## src/rtl/dvp_capture_if.sv

```systemverilog
// Frame-buffer write-side bus driven by the DVP capture stage.
// Handshake: de is a pure valid strobe with no ready/back-pressure; the
// frame buffer must accept data on every cycle where de=1, and vs_n (active
// low) marks the frame sync that precedes the first line of a frame.
interface dvp_capture_if;
  logic        vs_n;
  logic        de;
  logic [15:0] data;

  modport master (output vs_n, output de, output data);
  modport slave  (input  vs_n, input  de, input  data);
endinterface

```

## src/rtl/dvp_capture.sv

```systemverilog
// DVP camera capture: registers sensor VSYNC/HREF/PIXDATA, skips start-up
// frames, packs RAW10 or 2-byte RGB565 into 16-bit pixels and reports
// frame/line status plus sticky geometry error flags.
module dvp_capture #(
  parameter int H_RES       = 640,
  parameter int V_RES       = 480,
  parameter int SKIP_FRAMES = 2
) (
  input  logic                I_clk,
  input  logic                I_rst_n,
  input  logic                I_enable,
  input  logic                I_mode,
  input  logic                I_vsync,
  input  logic                I_href,
  input  logic [9:0]          I_pixdata,
  dvp_capture_if.master       O_fb,
  output logic                O_locked,
  output logic [7:0]          O_frame_cnt,
  output logic                O_line_err,
  output logic                O_frame_err,
  output logic [1:0]          O_dbg_state
);

  typedef enum logic [1:0] {
    ST_IDLE = 2'd0,
    ST_SKIP = 2'd1,
    ST_RUN  = 2'd2
  } state_t;

  localparam logic [11:0] LP_H_RES = 12'(H_RES);
  localparam logic [11:0] LP_V_RES = 12'(V_RES);
  localparam logic [7:0]  LP_SKIP  = 8'(SKIP_FRAMES);

  // input sampling stage
  logic        r_vs_d;
  logic        r_vs_q;
  logic        r_href_d;
  logic        r_href_q;
  logic [9:0]  r_pix_d;

  // control
  state_t      r_state;
  state_t      w_state_next;
  logic [7:0]  r_skip_cnt;
  logic [7:0]  w_skip_next;
  logic        w_clr_err;

  // datapath
  logic        r_phase;
  logic [7:0]  r_b0;
  logic        r_de;
  logic [15:0] r_data;
  logic        r_vs_n;
  logic [11:0] r_px_cnt;
  logic [11:0] r_line_cnt;
  logic [7:0]  r_frame_cnt;
  logic        r_line_err;
  logic        r_frame_err;

  logic        w_boundary;
  logic        w_href_fall;
  logic        w_run;
  logic        w_frame_close;
  logic        w_de_next;
  logic [15:0] w_data_next;
  logic        w_unused;

  assign w_boundary    = r_vs_d & ~r_vs_q;
  assign w_href_fall   = ~r_href_d & r_href_q;
  assign w_run         = (r_state == ST_RUN);
  assign w_frame_close = w_boundary & w_run;

  // RAW10 emits every HREF cycle; RGB565 only on the second byte.
  // VSYNC high gates data so a line overlapping the frame edge is dropped.
  assign w_de_next   = w_run & r_href_d & ~r_vs_d & (~I_mode | r_phase);
  assign w_data_next = I_mode ? {r_b0, r_pix_d[9:2]}
                              : {r_pix_d[9:5], r_pix_d[9:4], r_pix_d[9:5]};

  // the two LSBs of PIXDATA carry no information in either packing
  assign w_unused = ^r_pix_d[1:0];

  // single register stage on all sensor inputs plus edge-detect history
  always_ff @(posedge I_clk or negedge I_rst_n) begin
    if (!I_rst_n) begin
      r_vs_d   <= 1'b0;
      r_vs_q   <= 1'b0;
      r_href_d <= 1'b0;
      r_href_q <= 1'b0;
      r_pix_d  <= '0;
    end else begin
      r_vs_d   <= I_vsync;
      r_vs_q   <= r_vs_d;
      r_href_d <= I_href;
      r_href_q <= r_href_d;
      r_pix_d  <= I_pixdata;
    end
  end

  // FSM state and skip counter registers
  always_ff @(posedge I_clk or negedge I_rst_n) begin
    if (!I_rst_n) begin
      r_state    <= ST_IDLE;
      r_skip_cnt <= '0;
    end else begin
      r_state    <= w_state_next;
      r_skip_cnt <= w_skip_next;
    end
  end

  // next-state logic: decisions are taken only at frame boundaries
  always_comb begin
    w_state_next = r_state;
    w_skip_next  = r_skip_cnt;
    w_clr_err    = 1'b0;
    case (r_state)
      ST_IDLE: begin
        if (w_boundary && I_enable) begin
          w_skip_next = '0;
          if (SKIP_FRAMES > 0) begin
            w_state_next = ST_SKIP;
          end else begin
            w_state_next = ST_RUN;
            w_clr_err    = 1'b1;
          end
        end
      end
      ST_SKIP: begin
        if (w_boundary) begin
          if (!I_enable) begin
            w_state_next = ST_IDLE;
          end else begin
            w_skip_next = r_skip_cnt + 8'd1;
            if (w_skip_next == LP_SKIP) begin
              w_state_next = ST_RUN;
            end
          end
        end
      end
      ST_RUN: begin
        if (w_boundary && !I_enable) begin
          w_state_next = ST_IDLE;
        end
      end
      default: begin
        w_state_next = ST_IDLE;
      end
    endcase
  end

  // RGB565 byte phase and high-byte capture; phase restarts on every line
  always_ff @(posedge I_clk or negedge I_rst_n) begin
    if (!I_rst_n) begin
      r_phase <= 1'b0;
      r_b0    <= '0;
    end else begin
      if (!r_href_d) begin
        r_phase <= 1'b0;
      end else if (I_mode) begin
        r_phase <= ~r_phase;
      end
      if (r_href_d && !r_phase) begin
        r_b0 <= r_pix_d[9:2];
      end
    end
  end

  // output strobes; vs_n follows VSYNC only once the frame is being delivered
  always_ff @(posedge I_clk or negedge I_rst_n) begin
    if (!I_rst_n) begin
      r_de   <= 1'b0;
      r_data <= '0;
      r_vs_n <= 1'b1;
    end else begin
      r_de   <= w_de_next;
      if (w_de_next) begin
        r_data <= w_data_next;
      end
      r_vs_n <= ~((w_state_next == ST_RUN) & r_vs_d);
    end
  end

  // pixel-per-line and line-per-frame counters
  always_ff @(posedge I_clk or negedge I_rst_n) begin
    if (!I_rst_n) begin
      r_px_cnt   <= '0;
      r_line_cnt <= '0;
    end else begin
      if (w_href_fall) begin
        r_px_cnt <= '0;
      end else if (w_de_next) begin
        r_px_cnt <= r_px_cnt + 12'd1;
      end
      if (w_boundary) begin
        r_line_cnt <= '0;
      end else if (w_href_fall && w_run) begin
        r_line_cnt <= r_line_cnt + 12'd1;
      end
    end
  end

  // frame counter and sticky geometry errors, evaluated at line/frame close
  always_ff @(posedge I_clk or negedge I_rst_n) begin
    if (!I_rst_n) begin
      r_frame_cnt <= '0;
      r_line_err  <= 1'b0;
      r_frame_err <= 1'b0;
    end else begin
      if (w_frame_close) begin
        r_frame_cnt <= r_frame_cnt + 8'd1;
      end
      if (w_clr_err) begin
        r_line_err <= 1'b0;
      end else if (w_href_fall && w_run && (r_px_cnt != LP_H_RES)) begin
        r_line_err <= 1'b1;
      end
      if (w_clr_err) begin
        r_frame_err <= 1'b0;
      end else if (w_frame_close && (r_line_cnt != LP_V_RES)) begin
        r_frame_err <= 1'b1;
      end
    end
  end

  assign O_fb.vs_n   = r_vs_n;
  assign O_fb.de     = r_de;
  assign O_fb.data   = r_data;
  assign O_locked    = w_run;
  assign O_frame_cnt = r_frame_cnt;
  assign O_line_err  = r_line_err;
  assign O_frame_err = r_frame_err;
  assign O_dbg_state = r_state;

endmodule

```

## src/flat_wrapper.sv

```systemverilog
// flat-port wrapper written by rule: the top's interface ports become plain ports
module dvp_capture_flat 
#(
  parameter int H_RES       = 640,
  parameter int V_RES       = 480,
  parameter int SKIP_FRAMES = 2
)
  (I_clk, I_rst_n, I_enable, I_mode, I_vsync, I_href, I_pixdata, O_locked, O_frame_cnt, O_line_err, O_frame_err, O_dbg_state, O_fb_vs_n, O_fb_de, O_fb_data);
  dvp_capture_if O_fb_i ();
  input  logic I_clk;
  input  logic I_rst_n;
  input  logic I_enable;
  input  logic I_mode;
  input  logic I_vsync;
  input  logic I_href;
  input  logic [9:0] I_pixdata;
  output logic O_locked;
  output logic [7:0] O_frame_cnt;
  output logic O_line_err;
  output logic O_frame_err;
  output logic [1:0] O_dbg_state;
  output wire logic [$bits(O_fb_i.vs_n)-1:0] O_fb_vs_n;
  output wire logic [$bits(O_fb_i.de)-1:0] O_fb_de;
  output wire logic [$bits(O_fb_i.data)-1:0] O_fb_data;
  assign O_fb_vs_n = O_fb_i.vs_n;
  assign O_fb_de = O_fb_i.de;
  assign O_fb_data = O_fb_i.data;
  dvp_capture #(.H_RES(H_RES), .V_RES(V_RES), .SKIP_FRAMES(SKIP_FRAMES)) u_core (.I_clk(I_clk), .I_rst_n(I_rst_n), .I_enable(I_enable), .I_mode(I_mode), .I_vsync(I_vsync), .I_href(I_href), .I_pixdata(I_pixdata), .O_fb(O_fb_i), .O_locked(O_locked), .O_frame_cnt(O_frame_cnt), .O_line_err(O_line_err), .O_frame_err(O_frame_err), .O_dbg_state(O_dbg_state));
endmodule
```

## config.mk

```make
export PLATFORM = ihp-sg13g2
export DESIGN_NAME = dvp_capture_flat
export DESIGN_NICKNAME = d
export VERILOG_FILES = /design/src/rtl/dvp_capture_if.sv /design/src/rtl/dvp_capture.sv /design/src/flat_wrapper.sv
export SDC_FILE = /design/constraint.sdc
export NUM_CORES = 1
export LEC_CHECK = 0
export ABC_AREA = 1
export ABC_CLOCK_PERIOD_IN_PS = 3300
export BUFFER_PORTS_ARGS = -buffer_cell sg13g2_buf_2
export CORE_MARGIN = 20
export CORE_UTILIZATION = 40
export CTS_CLUSTER_DIAMETER = 200
export DETAILED_ROUTE_END_ITERATION = 10
export HOLD_SLACK_MARGIN = 0.05
export SLEW_MARGIN = 0
export SYNTH_ARGS = -nofsm -noshare
export SYNTH_HDL_FRONTEND = slang
export SYNTH_SLANG_ARGS = --single-unit
export TNS_END_PERCENT = 100
```

## constraint.sdc

```tcl
create_clock -name I_clk -period 3.3 [get_ports I_clk]
set_clock_uncertainty 0.2 [all_clocks]
set_input_delay 0.165 -clock I_clk [delete_from_list [all_inputs] [get_ports I_clk]]
set_output_delay 0.165 -clock I_clk [all_outputs]
set_load 0.02 [all_outputs]
```

==> impl_metrics.ini, run 1 <==
[run_status]
status = finished, violations left
violations = max-fanout violations

[routing]
drc = 0
avgRoutedWirePerCell_um = 21.4
drtPass1Iterations = 4
num_vias = 2655
drt-vias-per-instance = 5.66
routed_wirelength_um = 10000
first_iter_violations = 104
detail-route-antenna-nets = 0

[floorplanning]
die_w_um = 168
rows = 33
design.portCount = 47
start_util = 0.411
n_tap_cell = 0
die_h_um = 168
core_area_um2 = 15900
die_area_um2 = 28200

[clock_tree]
cts_setup_buffers = 0
htreeDepth = 4
cts_tree = built
numCtsBuffers = 17
ctsHoldBuffers = 14
cts_num_sinks = 83
max-clock-path-buffers = 2
cts_root_buf = buf_4
worstSkewPairLatency_ps = 330
ctsResizeCount = 0
clk_pin_slew_worst_paths_ps = 30

[final_layout]
area_growth_pct = 17.9
drive_gt1_frac = 0.156
diodes = 0
final_common_cell = dfrbpq_1
most-common-layout-cells = dfrbpq_1, inv_1, buf_2
nets = 474
utilization = 0.485

[synthesis]
yosys.area.top_type = dfrbpq_1
syn-num-nets = 383
synth_largest_type_area_fraction = 0.621
synth_cell_type_count = 28
syn_area_um2 = 6550
postSynthAreaPerCell_um2 = 17.8
synth-warning-count = 1
synth-seq-cells = 83
synth_cells = 367
synth.area.top_cells = dfrbpq_1, nand2_1, nor2_1, inv_1, nor3_1
synth-seq-area-share = 0.621

[place]
dp_hpwl_um = 7620
gp_congestion = 0.486
place_ws_ps = 1570
io_buffers = 44

[timing]
period_share = 0.525
fin_setup_tns_ps = 0
timing.hold.ws_ps = 61.1
drv_slew = 0
max_freq_ghz = 0.577
period_minus_slack_ps = 1730
drv_fanout = 1
fin_ws_ps = 1570
final_hold_viol_count = 0
tightest_slew_ps = 300
relSlewSlack = 0.880
setup_viol_count_final = 0
rsz0062_at_grt = no

[global_routing]
grt_use_metal2 = 0.134
overflow = 0
track_usage = 0.0512
grt_pass1_wl_um = 16800
grt_max_degree = 17
grt_use_metal4 = 0
grt.busiest_layer = Metal2
metal3_usage = 0.0772
grt_pass1_vias = 2845
antenna_found_initial = 0

[critical_path]
critPathKind = flop to flop
cp-start-kind = flop
cp_data_arrival_time_ps = 1740
endpoint_kind = flop
worst-path-max-fanout = 6
crit_required_ps = 3310

[worst_hold_path]
worst_hold_path_type = flop to flop

[power_and_ir_drop]
power.leakage_nw = 559
ir_worst_vdd_mv = 3.27
p_per_area_nw_per_um2 = 317

[run]
max_cap_viol_count = 0
metal layers:
| metal | wire (µm) | vias up | part of all wire |
|---|---|---|---|
| Metal1 | - | 1459 | - |
| Metal5 | 0 | - | 0 |
| Metal3 | 4290 | 20 | 0.43 |
| Metal4 | 132 | 0 | 0.013 |
| Metal2 | 5620 | 1176 | 0.56 |
worst max-delay path: stages (launching register included):
cell and delay, ps:
dfrbpq_1 230, inv_1 90, nand3_1 80, nor2_1 250, nand3_1 280, nor3_2 190, nand3_1 140, nand2_1 60
nand2_1 50, nor2b_1 40
cells in the mapped netlist (all sizes together):
| cell type | count |
|---|---|
| a21oi | 22 |
| nand4 | 3 |
| nand3b | 1 |
| buf | 9 |
| nand2b | 1 |
| xnor2 | 4 |
| and2 | 12 |
| nand2 | 44 |
| nor3 | 25 |
| nor4 | 6 |
| inv | 45 |
| mux2 | 9 |
| nor2b | 8 |
| nand3 | 18 |
| nor2 | 43 |
| a21o | 3 |
| a221oi | 2 |
| dfrbpq | 83 |
| o21ai | 24 |
| xor2 | 5 |
flip-flops by register name (all words and copies together) (netlist names), 2 cells and up:
signal	count
u_core.r_pix_d	8
u_core.r_px_cnt	12
u_core.r_skip_cnt	8
u_core.O_fb.data	16
u_core.O_dbg_state	2
u_core.r_line_cnt	12
u_core.O_frame_cnt	8
u_core.r_b0	8
worst paths after layout:
path | start | endpoint | slack, ps | depth (start not counted)
worst max-delay path | u_core.O_dbg_state[0] | u_core.r_px_cnt[11] | 1570 | 9
max in group asynchronous | I_rst_n | u_core.r_pix_d[5] | 1920 | 5
worst max register to register | u_core.O_dbg_state[0] | u_core.r_px_cnt[11] | 1570 | 9
worst min register to register | u_core.r_href_d | u_core.r_href_q | 60 | 0
worst min-delay path | u_core.r_href_d | u_core.r_href_q | 60 | 0
min in group asynchronous | I_rst_n | u_core.O_fb.de | 240 | 2
power breakdown:
part | switching (W) | total (W) | internal (W)
clock network | 0.000258 | 0.000635 | 0.000377
logic | 0.000142 | 0.000252 | 0.000110
registers | 0.0000445 | 0.00156 | 0.00151
total | 0.000444 | 0.00245 | 0.00200
layout make-up:
cell class / instances / area (µm²)
sequential: 83 / 4070
timing repair buffer: 81 / 795
inverter: 45 / 250
multi-input combinational: 230 / 2150
clock inverter: 13 / 70.8
clock buffer: 17 / 392
fill: 902 / 8210
cell families after synthesis:
| group | after synthesis | share of synthesized area |
|---|---|---|
| AND/OR/NAND/NOR | 161 | 0.209 |
| multiplexers | 9 | 0.0249 |
| AO/OA/AOI/OAI | 51 | 0.0740 |
| flip-flops | 83 | 0.621 |
| XOR/XNOR | 9 | 0.0200 |
| buffers and inverters | 54 | 0.0510 |
stage by stage:
step / total power [W] / instance area (µm²) / std cells
2_1_floorplan: 0.00171 / 6550 / 367
3_3_place_gp: 0.00182 / 7030 / 425
3_5_place_dp: 0.00182 / 7030 / 425
4_1_cts: 0.00247 / 7720 / 469
5_1_grt: 0.00255 / 7720 / 469
6_report: 0.00245 / 7720 / 469
(Power assumes the default switching activity.)
==> inputs of run 2 (changes only) <==
Settings changed: ABC_CLOCK_PERIOD_IN_PS 3300 to 1700.
Clock period 3.3 ns to 1.7 ns, I/O delays scaled along.
==> run 2 against run 1 <==
- the flow still finishes with violations (max-fanout violations)
- sequential share of layout area down 1.6 points
- power up 96%
- setup slack got worse by 1400 ps
- sequential cell count stayed put
- first-iteration DRC count shrank 3.8%
- via count is 5.8% higher
- sequential power grew 94%
- global-route usage rose by 0.22 points
- critical path depth unchanged
- routed wire length rose by 4.6%
- combinational power grew 100%
==> impl_metrics.ini, run 2 (synthesis results as in run 1) <==
[place]
placed_area_um2 = 7100
post-place-cells = 435
dp_hpwl_um = 7740
gp_congestion = 0.491
io_buffers = 44

[run_status]
violations = max-fanout violations
status = finished, violations left

[critical_path]
cp_top_family = simple AND/OR/NAND/NOR gates
worst-path-max-fanout = 5
reg2reg_depth = 9
r2r_start = u_core.O_dbg_state[1]
r2r_end = u_core.r_line_cnt[11]
critical_path.startpoint = u_core.O_dbg_state[1]
critical_path_buf_inv_count = 1
slowest_delay_ps = 220
endpoint_kind = flop
ff2ff_setup_slack_ps = 210
path_cells = inv_2, nor2_2, nand2_2, nand2_1, nand3_1, nor2_2, nand3_1, xor2_1, nor2_1
cp-start-kind = flop
cp_data_arrival_time_ps = 1510
critPathSlowestCell = dfrbpq_1
crit_required_ps = 1710
critPathKind = flop to flop

[floorplanning]
die_area_um2 = 28200
core_area_um2 = 15900
n_tap_cell = 0
start_util = 0.411
die_w_um = 168
die_h_um = 168
design.portCount = 47
rows = 33

[clock_tree]
htreeDepth = 4
cts_tree = built
ctsResizeCount = 0
cts_setup_buffers = 0
ctsHoldBuffers = 24
worstSkewPairLatency_ps = 340
max-clock-path-buffers = 2
cts_num_sinks = 83
numCtsBuffers = 17
clk_pin_slew_worst_paths_ps = 40
cts_root_buf = buf_4

[timing]
drv_slew = 0
period_share = 0.879
fin_setup_tns_ps = 0
max_freq_ghz = 0.669
final_hold_viol_count = 0
drv_fanout = 1
setup_viol_count_final = 0
rsz0062_at_grt = no
relSlewSlack = 0.904
period_minus_slack_ps = 1490
tightest_slew_ps = 241

[global_routing]
antenna_found_initial = 0
grt_pass1_wl_um = 17200
grt_max_degree = 17
overflow = 0
track_usage = 0.0534
grt_pass1_vias = 2909

[power_and_ir_drop]
combPwrFrac = 0.106
seq_power_share = 0.632
ir_worst_vdd_mv = 4.59
switching_share = 0.185
power_switching_w = 0.000886
p_int_w = 0.00390
p_per_area_nw_per_um2 = 602
power.leakage_nw = 539
clockPowerShare = 0.262

[final_layout]
area_growth_pct = 21.6
nets = 494
largest_register_ffs = 16
drive_gt1_frac = 0.151
utilization = 0.500
final_area_um2 = 7960
finalNonFillerCells = 489
final_common_cell = dfrbpq_1
diodes = 0
most-common-layout-cells = dfrbpq_1, inv_1, buf_2

[worst_hold_path]
min_delay_path_depth = 0
hp-start = u_core.r_href_d
worst_hold_path_type = flop to flop
worstHoldEndpoint = u_core.r_href_q

[routing]
num_vias = 2810
avgRoutedWirePerCell_um = 21.5
detail-route-antenna-nets = 0
routed_wirelength_um = 10500
drtPass1Iterations = 4
drc = 0
first_iter_violations = 100
drt-vias-per-instance = 5.75

[run]
max_cap_viol_count = 0
[run 2: stage by stage]
step	worst slack (ps)	hold WS, ps	power (W)
6_report	205	63.3	0.00479
5_1_grt	75.3	79.1	0.00497
4_1_cts	204	76.6	0.00483
3_5_place_dp	211	-24.0	0.00354
3_3_place_gp	247	-23.7	0.00353
2_1_floorplan	240	-82.8	0.00332
[run 2: per-layer routing]
| metal | wire length [µm] | vias to the layer above | global-route usage |
|---|---|---|---|
| Metal1 | - | 1503 | - |
| Metal2 | 5770 | 1271 | 0.137 |
| Metal3 | 4520 | 36 | 0.0829 |
| Metal4 | 200 | 0 | 0 |
| Metal5 | 0 | - | 0 |
[run 2: layout make-up]
type,count,area [µm²]
Inverter,45,250
Multi-Input combinational cell,230,2150
Clock inverter,13,70.8
Fill cell,923,7970
Sequential cell,83,4070
Timing Repair Buffer,101,1030
Clock buffer,17,392
[run 2: power groups by stage]
stage	combinational [W]	sequential, W	clock, W
3_3_place_gp	0.000478	0.00305	0
4_1_cts	0.000518	0.00303	0.00129
6_report	0.000506	0.00303	0.00125
5_1_grt	0.000561	0.00305	0.00136
3_5_place_dp	0.000481	0.00306	0
2_1_floorplan	0.000203	0.00311	0
[run 2: worst register-to-register path, delay by kind of cell (launching register included)]
| kind | cells | stage delay [ps] |
|---|---|---|
| XOR/XNOR | 1 | 130 |
| buffers and inverters | 1 | 50 |
| flip-flops | 1 | 220 |
| AND/OR/NAND/NOR | 7 | 780 |
[run 2: worst max path at each step]
stage / to / slack [ps] / cells past startpoint
floorplan: u_core.O_frame_cnt[7] / 240 / 9
global placement: u_core.O_frame_cnt[7] / 250 / 9
detailed placement: u_core.O_frame_cnt[7] / 210 / 9
CTS: u_core.O_frame_cnt[7] / 200 / 9
global route: u_core.r_line_cnt[11] / 80 / 9
finish: u_core.r_line_cnt[11] / 210 / 9
==> inputs of run 3 (changes only) <==
Settings changed: CAP_MARGIN set to 20, PLACE_DENSITY_LB_ADDON set to 0.2, SLEW_MARGIN 0 to 40.
==> run 3 against run 2 <==
- the run still ends with max-fanout violations unresolved
- setup slack got worse by 32 ps
- combinational power barely moved
- worst hold slack better by 13 ps
- maximum frequency decreased by 2.1%
- final cell count grew 0.41%
- cell area up 0.21%
- global-route usage is essentially flat
- clock power hardly changed
- sequential cell count stayed put
- count of clock-buffer cells in the layout unchanged
- die area stayed put
- largest power group unchanged
- highest routed layer unchanged
==> impl_metrics.ini, run 3 (synthesis results as in run 1) <==
[place]
io_buffers = 44
dp_hpwl_um = 7780
gp_congestion = 0.471
post-place-cells = 435

[global_routing]
antenna_found_initial = 0
grt_max_degree = 17
grt.busiest_layer = Metal2
track_usage = 0.0532
grt_use_metal4 = 0
grt_pass1_vias = 2980
grt_use_metal2 = 0.133
grt_pass1_wl_um = 17300
metal3_usage = 0.0854
overflow = 0

[clock_tree]
clk_pin_slew_worst_paths_ps = 30
cts_num_sinks = 83
max-clock-path-buffers = 2
cts_tree = built
ctsResizeCount = 0
worstSkewPairLatency_ps = 330
cts_root_buf = buf_4
numCtsBuffers = 17
htreeDepth = 4

[final_layout]
nets = 496
finalNonFillerCells = 491
drive_gt1_frac = 0.153
area_growth_pct = 21.8
diodes = 0
final_common_cell = dfrbpq_1
most-common-layout-cells = dfrbpq_1, inv_1, buf_2
largest_register_ffs = 16

[routing]
num_vias = 2775
drc = 0
avgRoutedWirePerCell_um = 21.3
first_iter_violations = 137
drtPass1Iterations = 4
routed_wirelength_um = 10500
drt-vias-per-instance = 5.65
detail-route-antenna-nets = 0

[timing]
period_share = 0.898
setup_viol_count_final = 0
drv_fanout = 1
relSlewSlack = 0.910
tightest_slew_ps = 226
max_freq_ghz = 0.655
fin_setup_tns_ps = 0
final_hold_viol_count = 0
period_minus_slack_ps = 1530
rsz0062_at_grt = no
drv_slew = 0

[floorplanning]
n_tap_cell = 0
die_w_um = 168
rows = 33
die_area_um2 = 28200
start_util = 0.411
die_h_um = 168
core_area_um2 = 15900
design.portCount = 47

[run]
max_cap_viol_count = 0

[critical_path]
cp_data_arrival_time_ps = 1520
crit_required_ps = 1690
worst-path-max-fanout = 5
cp-start-kind = flop
critPathKind = flop to flop
endpoint_kind = flop

[power_and_ir_drop]
ir_worst_vdd_mv = 4.13
power.leakage_nw = 540
p_per_area_nw_per_um2 = 601

[worst_hold_path]
worst_hold_path_type = flop to flop

[run_status]
violations = max-fanout violations
status = finished, violations left
==> run 3: layer usage <==
| layer | up-vias | wire length, µm |
|---|---|---|
| Metal5 | - | 0 |
| Metal1 | 1510 | - |
| Metal2 | 1244 | 5680 |
| Metal3 | 21 | 4730 |
| Metal4 | 0 | 55 |
==> run 3: per-stage QoR <==
stage | instance area (µm²) | utilization | setup slack, ps | power, W | hold slack (ps)
2_1_floorplan | 6550 | - | 240 | 0.00332 | -82.8
3_3_place_gp | 7100 | 0.446 | 217 | 0.00353 | -24.0
3_5_place_dp | 7100 | 0.446 | 162 | 0.00354 | -23.8
4_1_cts | 7960 | 0.500 | 156 | 0.00484 | 79.3
5_1_grt | 7970 | 0.501 | 10.2 | 0.00497 | 93.8
6_report | 7970 | 0.501 | 173 | 0.00479 | 76.1
==> run 3: power breakdown <==
| part | internal (W) | switching (W) |
|---|---|---|
| clock | 0.000732 | 0.000524 |
| combinational | 0.000229 | 0.000277 |
| sequential | 0.00294 | 0.0000872 |
| total | 0.00390 | 0.000888 |
==> run 3: worst paths after layout <==
| check | start | endpoint | slack (ps) | depth (start not counted) |
|---|---|---|---|---|
| min in group asynchronous | I_rst_n | u_core.r_line_cnt[6] | 150 | 2 |
| setup / recovery | u_core.O_dbg_state[0] | u_core.r_px_cnt[9] | 170 | 8 |
| hold reg to reg | u_core.O_frame_cnt[7] | u_core.O_frame_cnt[7] | 80 | 1 |
| max in group asynchronous | I_rst_n | u_core.O_fb.data[15] | 650 | 4 |
| setup reg to reg | u_core.O_dbg_state[0] | u_core.r_px_cnt[9] | 170 | 8 |
| hold / removal | u_core.O_frame_cnt[7] | u_core.O_frame_cnt[7] | 80 | 1 |
==> run 3: timing repair <==
action	4_1_cts	5_1_grt
endpoints found under the hold margin	57	0
hold buffers	24	0
setup buffers	0	2
setup endpoints to repair	0	3
==> run 3: area by class of cell <==
type                    instances  area (µm²)
repair buffers                103        1050
clock inverters                13        70.8
inverters                      45         250
fillers                       922        7950
clock buffers                  17         392
flip-flops and latches         83        4070
multi-input cells             230        2150
==> run 3: critical path: stages, from the launching register on <==
cell,delay (ps)
dfrbpq_1,220
inv_1,70
nand3_1,80
nor2_1,140
nand3_1,230
nor4_2,160
buf_2,130
nor2_1,40
nor3_1,110
